[config.mk]
export PLATFORM = ihp-sg13g2
export DESIGN_NAME = flappy_game_ctrl
export DESIGN_NICKNAME = d
export VERILOG_FILES = /design/src/rtl/flappy_pkg.sv /design/src/rtl/flappy_lfsr8.sv /design/src/rtl/flappy_game_ctrl.sv
export SDC_FILE = /design/constraint.sdc
export NUM_CORES = 1
export LEC_CHECK = 0
export BUFFER_PORTS_ARGS = -buffer_cell sg13g2_buf_2
export CORE_ASPECT_RATIO = 0.75
export CORE_MARGIN = 17
export CORE_UTILIZATION = 30
export CTS_CLUSTER_DIAMETER = 80
export CTS_CLUSTER_SIZE = 5
export DETAILED_ROUTE_END_ITERATION = 7
export PLACE_DENSITY = 0.57
export SYNTH_ARGS = -nofsm -noshare
export SYNTH_HDL_FRONTEND = slang
export SYNTH_SLANG_ARGS = --single-unit
[constraint.sdc]
create_clock -name clk -period 3.1 [get_ports clk]
set_clock_uncertainty 0.1 [all_clocks]
set_input_delay 0.93 -clock clk [delete_from_list [all_inputs] [get_ports clk]]
set_output_delay 0.93 -clock clk [all_outputs]
set_load 0.01 [all_outputs]
[src/rtl/flappy_pkg.sv]
// flappy_pkg: shared state encoding, geometry constants and slot init tables for the flappy-box game controller
// Contents: state_t, playfield constants, LFSR seed/taps, init_x/init_y/spawn_y helpers.
package flappy_pkg;

    typedef enum logic [1:0] {
        S_READY = 2'd0,
        S_PLAY  = 2'd1,
        S_OVER  = 2'd2
    } state_t;

    localparam logic [10:0] BIRD_X       = 11'd200;
    localparam logic [10:0] BIRD_Y0      = 11'd100;
    localparam logic [10:0] SPAWN_X      = 11'd679;
    localparam logic [10:0] WRAP_X       = 11'd2;
    localparam logic [10:0] Y_MIN        = 11'd10;
    localparam logic [10:0] Y_MAX        = 11'd470;
    localparam logic [10:0] SPAWN_Y_BASE = 11'd80;
    localparam logic [7:0]  LFSR_SEED    = 8'hA5;
    // Feedback bits 7,5,4,3 realise x^8+x^6+x^5+x^4+1 in a left-shifting register.
    localparam logic [7:0]  LFSR_TAPS    = 8'hB8;

    function automatic logic [10:0] init_x(input int i);
        return 11'(320 + 160 * i);
    endfunction

    function automatic logic [10:0] init_y(input int i);
        return (i % 3 == 0) ? 11'd150 : (i % 3 == 1) ? 11'd350 : 11'd75;
    endfunction

    // Each slot sees a different rotation of the shared LFSR so respawns decorrelate.
    function automatic logic [10:0] spawn_y(input logic [7:0] r, input int i);
        logic [7:0] s;
        s = (r << (i % 8)) | (r >> (8 - i % 8));
        return SPAWN_Y_BASE + {3'b000, s};
    endfunction

endpackage

[src/rtl/flappy_lfsr8.sv]
// flappy_lfsr8: 8-bit Fibonacci LFSR for obstacle respawn heights, seeded on reset
// Ports: clk, rst (sync, active-high, loads seed), en (step enable), q (current state).
import flappy_pkg::*;

module flappy_lfsr8 (
    input  logic       clk,
    input  logic       rst,
    input  logic       en,
    output logic [7:0] q
);

    always_ff @(posedge clk) begin
        if (rst)
            q <= LFSR_SEED;
        else if (en)
            q <= {q[6:0], ^(q & LFSR_TAPS)};
    end

endmodule

[src/rtl/flappy_game_ctrl.sv]
// flappy_game_ctrl: game FSM, position tick, bird motion, obstacle slot pool and score for flappy-box
// Ports: clk, rst (sync, active-high); up (flap level), hit (collision level);
//        tick (update pulse), bird_y, obs_x/obs_y (11 bits per slot, packed), score, game_state, blank_screen.
import flappy_pkg::*;

module flappy_game_ctrl #(
    parameter int TICK_DIV = 524288,
    parameter int NUM_OBS  = 3,
    parameter int FLAP_DY  = 20
) (
    input  logic                   clk,
    input  logic                   rst,
    input  logic                   up,
    input  logic                   hit,
    output logic                   tick,
    output logic [10:0]            bird_y,
    output logic [11*NUM_OBS-1:0]  obs_x,
    output logic [11*NUM_OBS-1:0]  obs_y,
    output logic [7:0]             score,
    output logic [1:0]             game_state,
    output logic                   blank_screen
);

    localparam int          CW = $clog2(TICK_DIV);
    localparam logic [10:0] FD = 11'(FLAP_DY);

    logic [CW-1:0] cnt;
    logic          up_q, flap_edge, flap_pending, pend_n;
    logic [7:0]    lfsr, score_n;
    logic [10:0]   bird_n;
    logic [10:0]   x_q [NUM_OBS];
    logic [10:0]   y_q [NUM_OBS];
    logic [10:0]   x_n [NUM_OBS];
    logic [10:0]   y_n [NUM_OBS];
    logic [3:0]    passed;
    logic [8:0]    sum;
    state_t        state, state_n;

    flappy_lfsr8 u_lfsr (
        .clk(clk),
        .rst(rst),
        .en (1'b1),
        .q  (lfsr)
    );

    assign flap_edge  = up & ~up_q;
    assign game_state = state;
    assign score_n    = sum[8] ? 8'hFF : sum[7:0];

    for (genvar g = 0; g < NUM_OBS; g++) begin : g_obs
        assign obs_x[11*g +: 11] = x_q[g];
        assign obs_y[11*g +: 11] = y_q[g];
    end

    // tick is registered, so it is raised one count early to coincide with count==TICK_DIV-1.
    always_ff @(posedge clk) begin
        if (rst) begin
            cnt  <= '0;
            tick <= 1'b0;
        end else begin
            cnt  <= (cnt == CW'(TICK_DIV - 1)) ? '0 : cnt + CW'(1);
            tick <= cnt == CW'(TICK_DIV - 2);
        end
    end

    always_comb begin
        state_n = state;
        pend_n  = flap_pending | flap_edge;
        bird_n  = bird_y;
        x_n     = x_q;
        y_n     = y_q;
        passed  = '0;
        sum     = {1'b0, score};
        case (state)
            S_READY: state_n = flap_edge ? S_PLAY : S_READY;
            S_PLAY: begin
                // A collision wins over a coincident tick: the frame freezes as it was.
                if (hit)
                    state_n = S_OVER;
                else if (tick) begin
                    bird_n = pend_n ? (bird_y > FD ? bird_y - FD : '0) : bird_y + 11'd1;
                    pend_n = 1'b0;
                    for (int i = 0; i < NUM_OBS; i++) begin
                        passed = passed + {3'b000, x_q[i] == BIRD_X};
                        x_n[i] = (x_q[i] <= WRAP_X) ? SPAWN_X : x_q[i] - 11'd1;
                        y_n[i] = (x_q[i] <= WRAP_X) ? spawn_y(lfsr, i) : y_q[i];
                    end
                    sum     = {1'b0, score} + {5'b00000, passed};
                    state_n = (bird_n <= Y_MIN || bird_n >= Y_MAX) ? S_OVER : S_PLAY;
                end
            end
            S_OVER: begin
                if (flap_edge) begin
                    state_n = S_READY;
                    pend_n  = 1'b0;
                    bird_n  = BIRD_Y0;
                    sum     = '0;
                    for (int i = 0; i < NUM_OBS; i++) begin
                        x_n[i] = init_x(i);
                        y_n[i] = init_y(i);
                    end
                end
            end
            default: state_n = S_READY;
        endcase
    end

    always_ff @(posedge clk) begin
        if (rst) begin
            state        <= S_READY;
            up_q         <= 1'b0;
            flap_pending <= 1'b0;
            bird_y       <= BIRD_Y0;
            score        <= '0;
            blank_screen <= 1'b0;
            for (int i = 0; i < NUM_OBS; i++) begin
                x_q[i] <= init_x(i);
                y_q[i] <= init_y(i);
            end
        end else begin
            state        <= state_n;
            up_q         <= up;
            flap_pending <= pend_n;
            bird_y       <= bird_n;
            score        <= score_n;
            blank_screen <= state_n == S_OVER;
            x_q          <= x_n;
            y_q          <= y_n;
        end
    end

endmodule
==> results of run 1 <==
[per-layer routing]
layer	up-vias	share of wire	track usage
Metal5	-	0	0
Metal4	0	0.012	0
Metal3	78	0.49	0.114
Metal2	2536	0.50	0.137
Metal1	3049	-	-
[cells by family after synthesis]
group           Yosys count  share of synthesized area
compound gates          207                      0.177
xor+xnor                 31                     0.0385
buf+inv                 107                     0.0787
flops                   111                      0.465
mux                       1                    0.00155
other cells               2                    0.00124
simple gates            315                      0.238
[sequential cells by signal, indices dropped and copies added (netlist names)]
signal,cells
up_q,1
score,8
game_state,1
bird_y,11
u_lfsr.q,8
cnt,19
blank_screen,1
obs_y,27
obs_x,33
flap_pending,1
tick,1
[final timing paths]
kind	from	to	slack, ns	cells past startpoint
max reg2reg	obs_x[27]$_SDFFE_PP0P_	score[6]$_SDFFE_PP0P_	0.86	8
min	obs_y[27]$_SDFFE_PP0P_	obs_y[27]$_SDFFE_PP0P_	0.19	2
min reg2reg	obs_y[27]$_SDFFE_PP0P_	obs_y[27]$_SDFFE_PP0P_	0.19	2
max	up	blank_screen$_SDFF_PP0_	0.69	10
[area by class of cell]
cell class / count / area (um2)
Fill cell: 2483 / 24100
Sequential cell: 111 / 5440
Multi-Input combinational cell: 554 / 5320
Timing Repair Buffer: 143 / 1200
Tie cell: 117 / 849
Clock buffer: 17 / 749
Inverter: 36 / 198
Clock inverter: 1 / 5.44
[stage by stage]
step / hold WS, ns / area, um2 / util / setup WS (ns) / instances
6_report: 0.192 / 13800 / 0.364 / 0.693 / 979
5_1_grt: 0.212 / 13800 / 0.364 / 0.517 / 979
4_1_cts: 0.197 / 13800 / 0.364 / 0.700 / 979
3_5_place_dp: 0.189 / 13000 / 0.344 / 0.399 / 961
3_3_place_gp: 0.181 / 13000 / 0.344 / 0.456 / 961
2_1_floorplan: 0.179 / 12500 / - / 0.850 / 889
[cell usage after synthesis, types with 2 or more instances]
master | number | area share
and4_1 | 2 | 0.0025
xor2_1 | 15 | 0.019
buf_2 | 11 | 0.0085
nand2_2 | 2 | 0.0019
a21oi_1 | 65 | 0.050
and3_1 | 10 | 0.011
nand2_1 | 78 | 0.048
inv_1 | 35 | 0.016
buf_8 | 7 | 0.014
nand3b_1 | 3 | 0.0033
nand2b_1 | 17 | 0.013
nor2b_1 | 18 | 0.014
nor3_1 | 27 | 0.021
xnor2_1 | 16 | 0.020
buf_4 | 9 | 0.011
and2_1 | 10 | 0.0078
nor4_2 | 3 | 0.0056
buf_1 | 43 | 0.027
nand3_1 | 29 | 0.023
nor2_2 | 2 | 0.0019
or2_1 | 8 | 0.0062
nand4_1 | 27 | 0.025
dfrbpq_1 | 111 | 0.47
nor2_1 | 68 | 0.042
a221oi_1 | 11 | 0.014
a22oi_1 | 29 | 0.027
o21ai_1 | 81 | 0.063
a21o_1 | 20 | 0.022
nor3_2 | 3 | 0.0042
nor4_1 | 8 | 0.0075
[worst max-delay path: cells and delay by family]
| family | cells | cell delay [ns] |
|---|---|---|
| buffers and inverters | 2 | 0.24 |
| AND/OR/NAND/NOR | 3 | 0.64 |
| AO/OA/AOI/OAI | 5 | 0.65 |
[power breakdown]
part / internal (W) / switching, W / total [W]
registers: 0.00193 / 0.0000266 / 0.00196
logic: 0.0000690 / 0.000133 / 0.000202
clock network: 0.000773 / 0.000416 / 0.00119
total: 0.00278 / 0.000576 / 0.00335
==> results.cfg, run 1 <==
[die]
fp.dieH_um = 205
taps = 0
dieWidth_um = 262
start_util = 0.309
fp-row-count = 44
io_pins = 93
core_area_um2 = 37800
dieArea_um2 = 53700

[detailed_routing]
metal3_length_mm = 12.2
wl_metal4_um = 312
drt-metal2-wl_mm = 12.6
viasPerCell = 5.78
dr_total_vias = 5663
drc = 0
wl_per_cell_um = 25.7
ant_nets = 0
wirelength_mm = 25.2
first_iter_violations = 239
firstDrtPassIters = 4

[timing]
max_slew_margin = 0.776
layout_min_cycle_time_ns = 2.41
hold_viol = 0
tightest_slew_ns = 0.563
setup_viol = 0
grt_setup_unrepaired = no
finalMaxSlewViolations = 0
final.setup.tns_ns = 0
fmax_mhz = 415
drv_fanout = 1
min_period_over_period = 0.776

[global_route]
antenna_found_initial = 0
grt_pass1_vias = 5966
grt_max_degree = 17
grt_pass1_wl_mm = 39.0
overflow = 0
grtUsageTotal = 0.0621

[logic_synthesis]
synth_ff_type = dfrbpq_1
ys_warn_count = 1
syn-cell-area_um2 = 11700
syn-instance-count = 774
synth_seq_cells = 111
post_synth_num_cell_types = 36
seq_area_frac_synth = 0.465
avgSynthCellArea_um2 = 15.1

[setup_path]
crit_required_ns = 3.16
path_cells = buf_2 -> nor2b_1 -> nor2_1 -> buf_1 -> o21ai_1 -> a221oi_1 -> a21o_1 -> a221oi_1 -> nand3b_1 -> a21oi_1
cp_slowest_cell = nor2b_1
start_kind = primary input
crit_top_cell = a221oi_1
worstPathMaxFanout = 8
crit_path_end_kind = flip-flop
worstSetupPathType = primary input to flip-flop
critPathMaxStageDelay_ns = 0.27
arrival_ns = 2.47

[power_and_ir_drop]
p_per_area_nw_per_um2 = 244
power_w = 0.00335
power_leakage_nw = 1550
vdd_drop_max_mv = 2.43

[cts]
clk_latency_ns = 0.30
cts_buffer_depth = 2
htree_levels = 4
cts_buffers = 17
cts_setup_buffers = 0
clk_pin_slew_worst_paths_ns = 0.03
clkSinkCount = 111
clockRootBuffer = buf_8
hold_buffers = 0
cts_tree = done
cts_resized = 0

[cells_and_area]
area_growth_pct = 17.7
nets = 984
diodes = 0
drive_gt1_frac = 0.121
most-common-layout-cells = dfrbpq_1 (111), tiehi (111), buf_2 (89)

[run_status]
outcome = finished with violations
violations = max-fanout violations

[place]
place.gp.congestion = 0.476
portBuffers = 86
dp_hpwl_mm = 19.9

[worst_hold_path]
hp-class = flip-flop to flip-flop

[job]
cap_violations = 0
Note: power is estimated with default switching activity, not from simulation.
==> run 2: changes to the inputs <==
==> constraint.sdc (replaced) <==
create_clock -name clk -period 2.25 [get_ports clk]
set_clock_uncertainty 0.1 [all_clocks]
set_input_delay 0.675 -clock clk [delete_from_list [all_inputs] [get_ports clk]]
set_output_delay 0.675 -clock clk [all_outputs]
set_load 0.01 [all_outputs]
==> run 2 against run 1 <==
Against the previous run:
- the flow still finishes with violations (max-fanout violations)
- utilization increased by 0.58 points
- non-clock buffer count increased by 24
- first-iteration DRC count decreased by 5.0%
- critical endpoint is now score[6]$_SDFFE_PP0P_
- largest cell class unchanged
==> results.cfg, run 2 (synthesis results as in run 1) <==
[cts]
hold_buffers = 0
clkSinkCount = 111
cts_resized = 0
clk_latency_ns = 0.31
cts_buffer_depth = 2
cts_setup_buffers = 0
cts_tree = done
clockRootBuffer = buf_8
clk_pin_slew_worst_paths_ns = 0.03
cts_buffers = 17
htree_levels = 4

[die]
taps = 0
fp.dieH_um = 205
dieWidth_um = 262
fp-row-count = 44
start_util = 0.309
dieArea_um2 = 53700
io_pins = 93
core_area_um2 = 37800

[timing]
max_slew_margin = 0.823
hold_viol = 0
finalMaxSlewViolations = 0
layout_min_cycle_time_ns = 2.00
tightest_slew_ns = 0.443
final.setup.tns_ns = 0
min_period_over_period = 0.887
drv_fanout = 1
grt_setup_unrepaired = no
fmax_mhz = 501
fin_hold_ws_ns = 0.191
setup_viol = 0

[power_and_ir_drop]
power_leakage_nw = 1540
p_per_area_nw_per_um2 = 332
p_seq_frac = 0.583
p_sw_w = 0.000797
p_comb_frac = 0.062
power.share.clock = 0.355
switching_share = 0.172
vdd_drop_max_mv = 2.62
p_int_w = 0.00383

[global_route]
overflow = 0
antenna_found_initial = 0
grt_pass1_vias = 5980
grt_pass1_wl_mm = 39.4
grtUsageTotal = 0.0626
grt_max_degree = 17

[setup_path]
start_kind = flip-flop
cp.buffers_inverters = 1
worstPathMaxFanout = 5
crit_family = simple AND/OR/NAND/NOR gates
arrival_ns = 2.08
cp_slowest_cell = nand4_1
worstSetupPathType = flip-flop to flip-flop
rrSetupSlack_ns = 0.25
crit_required_ns = 2.33
timing.rr.end = score[6]$_SDFFE_PP0P_
r2r_cells = 9
r2r_start = obs_x[27]$_SDFFE_PP0P_
crit_path_end_kind = flip-flop
critPathMaxStageDelay_ns = 0.27
path_cells = nor4_1 -> nand4_1 -> buf_1 -> nand2_1 -> and2_1 -> a22oi_1 -> nor3_1 -> nand4_1 -> a22oi_1

[detailed_routing]
first_iter_violations = 227
wl_per_cell_um = 25.3
dr_total_vias = 5808
drc = 0
firstDrtPassIters = 4
wirelength_mm = 25.3
viasPerCell = 5.79
ant_nets = 0

[run_status]
violations = max-fanout violations
outcome = finished with violations

[place]
dp_hpwl_mm = 19.9
place.gp.congestion = 0.494
portBuffers = 86

[worst_hold_path]
hold_start = obs_x[32]$_SDFFE_PP0P_
hp-class = flip-flop to flip-flop
hold-path-endpoint = obs_x[32]$_SDFFE_PP0P_
whs_path_depth = 2

[cells_and_area]
diodes = 0
area_growth_pct = 19.6
most-common-layout-cells = dfrbpq_1 (111), tiehi (111), buf_2 (92)
largest_reg_flops = 33
drive_gt1_frac = 0.124
nets = 1008

[job]
cap_violations = 0
[run 2: changes by cell type in the layout (fill, tap and decap cells not counted), sizes merged]
cell / delta
buf: +24
[run 2: layer usage]
layer,part of all wire,routed length (um),vias to the layer above,track usage
Metal4,0.020,509,0,0
Metal5,0,0,-,0
Metal2,0.50,12600,2625,0.142
Metal1,-,-,3099,-
Metal3,0.48,12200,84,0.111
[run 2: worst min-delay path: stages, from the launching register on]
cell	delay, ns
dfrbpq_1	0.19
nand2_1	0.04
a21oi_1	0.03
[run 2: worst max-delay path by stage]
stage | from | end | slack [ns] | cells after the start
finish | obs_x[27]$_SDFFE_PP0P_ | score[6]$_SDFFE_PP0P_ | 0.25 | 9
global route | obs_x[27]$_SDFFE_PP0P_ | score[0]$_SDFFE_PP0P_ | 0.02 | 9
detailed placement | up | blank_screen$_SDFF_PP0_ | 0.003 | 9
CTS | obs_x[27]$_SDFFE_PP0P_ | score[6]$_SDFFE_PP0P_ | 0.23 | 9
floorplan | up | blank_screen$_SDFF_PP0_ | 0.25 | 9
global placement | up | blank_screen$_SDFF_PP0_ | 0.009 | 9
[run 2: metrics by stage]
step | area, um2 | total power (W) | worst slack, ns | util | instances
4_1_cts | 14000 | 0.00468 | 0.225 | 0.369 | 1003
6_report | 14000 | 0.00463 | 0.253 | 0.369 | 1003
2_1_floorplan | 12500 | 0.00292 | 0.255 | - | 889
3_5_place_dp | 13200 | 0.00301 | 0.00292 | 0.349 | 985
3_3_place_gp | 13200 | 0.00301 | 0.00857 | 0.349 | 985
5_1_grt | 14000 | 0.00479 | 0.0227 | 0.369 | 1003
[run 2: layout make-up]
cell class	instances	area, um2
inverters	36	198
clock buffers	17	749
tie cells	117	849
clock inverters	1	5.44
repair buffers	167	1420
multi-input cells	554	5320
fillers	2460	23900
flip-flops and latches	111	5440
[run 2: power by group through the flow]
| stage | sequential, W | combinational, W | clock, W |
|---|---|---|---|
| after floorplan | 0.00271 | 0.000207 | 0 |
| after global placement | 0.00273 | 0.000287 | 0 |
| after detailed placement | 0.00273 | 0.000287 | 0 |
| after CTS | 0.00270 | 0.000289 | 0.00168 |
| after global routing | 0.00270 | 0.000326 | 0.00176 |
| final | 0.00270 | 0.000289 | 0.00164 |
==> run 3: changes to the inputs <==
==> constraint.sdc (replaced) <==
create_clock -name clk -period 2.15 [get_ports clk]
set_clock_uncertainty 0.1 [all_clocks]
set_input_delay 0.645 -clock clk [delete_from_list [all_inputs] [get_ports clk]]
set_output_delay 0.645 -clock clk [all_outputs]
set_load 0.01 [all_outputs]
==> run 3 against run 2 <==
Against the previous run:
- utilization up 0.39 points
- first-iteration DRC count fell by 8.4%
- worst setup slack got worse by 0.12 ns
- cell count increased by 1.1%
- clock power is 5% higher
- the flow still finishes with violations (max-fanout violations)
- maximum frequency down 1.1%
- hold slack got worse by 0.0011 ns
- combinational power rose by 9.7%
- critical endpoint unchanged
==> results.cfg, run 3 (synthesis results as in run 1) <==
[cells_and_area]
multi_input_area_um2 = 5330
diodes = 0
area_growth_pct = 20.8
n_fill_cell = 2499
drive_gt1_frac = 0.129
most-common-layout-cells = dfrbpq_1 (111), tiehi (111), buf_2 (94)
largest_reg_flops = 33
finalInstanceArea_um2 = 14100
nets = 1019
ff_latch_area_um2 = 5440

[cts]
cts_tree = done
clockRootBuffer = buf_8
cts_buffers = 17
htree_levels = 4
hold_buffers = 0
cts_setup_buffers = 0
clk_latency_ns = 0.30
clk_pin_slew_worst_paths_ns = 0.03
clkSinkCount = 111
cts_buffer_depth = 2

[job]
cap_violations = 0

[global_route]
overflow = 0
antenna_found_initial = 0
grt_pass1_wl_mm = 39.5
grtUsageTotal = 0.0628
grt_pass1_vias = 6005
grt_max_degree = 17

[die]
start_util = 0.309
taps = 0
dieArea_um2 = 53700
dieWidth_um = 262
io_pins = 93
fp-row-count = 44
fp.dieH_um = 205
core_area_um2 = 37800

[detailed_routing]
drc = 0
wl_per_cell_um = 25.2
wirelength_mm = 25.5
firstDrtPassIters = 4
first_iter_violations = 208
dr_total_vias = 5826
viasPerCell = 5.75
ant_nets = 0

[setup_path]
critPathMaxStageDelay_ns = 0.29
start_kind = flip-flop
startpoint = obs_x[30]$_SDFFE_PP0P_
worstSetupPathType = flip-flop to flip-flop
crit_required_ns = 2.21
arrival_ns = 2.08
r2r_start = obs_x[30]$_SDFFE_PP0P_
worstPathMaxFanout = 5
crit_path_end_kind = flip-flop
path_cells = nor4_1 -> nand4_1 -> buf_1 -> nand2_1 -> and2_1 -> a22oi_1 -> nor3_2 -> nand4_1 -> a22oi_1
cp_slowest_cell = nand4_1

[worst_hold_path]
hp-class = flip-flop to flip-flop
hold_start = obs_x[10]$_SDFFE_PP0P_

[power_and_ir_drop]
vdd_drop_max_mv = 4.53
p_per_area_nw_per_um2 = 344
power_leakage_nw = 1530

[timing]
drv_fanout = 1
finalMaxSlewViolations = 0
fin_hold_ws_ns = 0.190
hold_viol = 0
setup_viol = 0
max_slew_margin = 0.845
tightest_slew_ns = 0.388
grt_setup_unrepaired = no
layout_min_cycle_time_ns = 2.02
min_period_over_period = 0.939
fmax_mhz = 495

[place]
dp_hpwl_mm = 20.1
portBuffers = 86
placed_cell_area_um2 = 13400
place.gp.congestion = 0.476

[run_status]
violations = max-fanout violations
outcome = finished with violations
==> run 3: changes by cell type in the layout (fill, tap and decap cells not counted), sizes merged <==
cell	change
buf	+11
==> run 3: final cells by class <==
cell class / count / share of cell area
Sequential cell: 111 / 0.385
Multi-Input combinational cell: 554 / 0.377
Timing Repair Buffer: 178 / 0.110
Tie cell: 117 / 0.0601
Clock buffer: 17 / 0.0531
Inverter: 36 / 0.0140
Clock inverter: 1 / 0.000385
==> run 3: per-stage QoR <==
stage	setup WS [ns]	util	total power [W]	instances	setup TNS (ns)
after floorplan	0.185	-	0.00306	889	0
after global placement	-0.0377	0.353	0.00317	996	-0.0566
after detailed placement	-0.0551	0.353	0.00317	996	-0.117
after CTS	0.0366	0.373	0.00491	1014	0
after global routing	0.00157	0.373	0.00502	1014	0
final	0.131	0.373	0.00486	1014	0
==> run 3: final timing paths <==
path,endpoint,slack [ns],cells after the start
max,score[6]$_SDFFE_PP0P_,0.13,9
min,obs_x[10]$_SDFFE_PP0P_,0.19,2
max reg2reg,score[6]$_SDFFE_PP0P_,0.13,9
min reg2reg,obs_x[10]$_SDFFE_PP0P_,0.19,2
==> run 3: critical path: cells and delay by family (launching register included) <==
family                 cells  cell delay [ns]
buffers and inverters      1             0.17
AND/OR/NAND/NOR            6             1.13
flip-flops                 1             0.22
AO/OA/AOI/OAI              2             0.26
==> run 3: routing by layer <==
metal,GRT usage,vias up,routed length (um)
Metal4,0.000162,6,345
Metal3,0.111,78,12300
Metal2,0.143,2617,12800
Metal1,-,3125,-
Metal5,0,-,89
==> run 3: what timing repair did <==
action,in CTS,in global routing
gates resized for setup,0,1
endpoints found under the hold margin,0,0
setup endpoints to repair,0,2
==> run 3: power by group <==
part           internal (W)  switching [W]
clock               0.00112       0.000601
sequential          0.00279      0.0000387
combinational      0.000117       0.000200
total               0.00402       0.000840
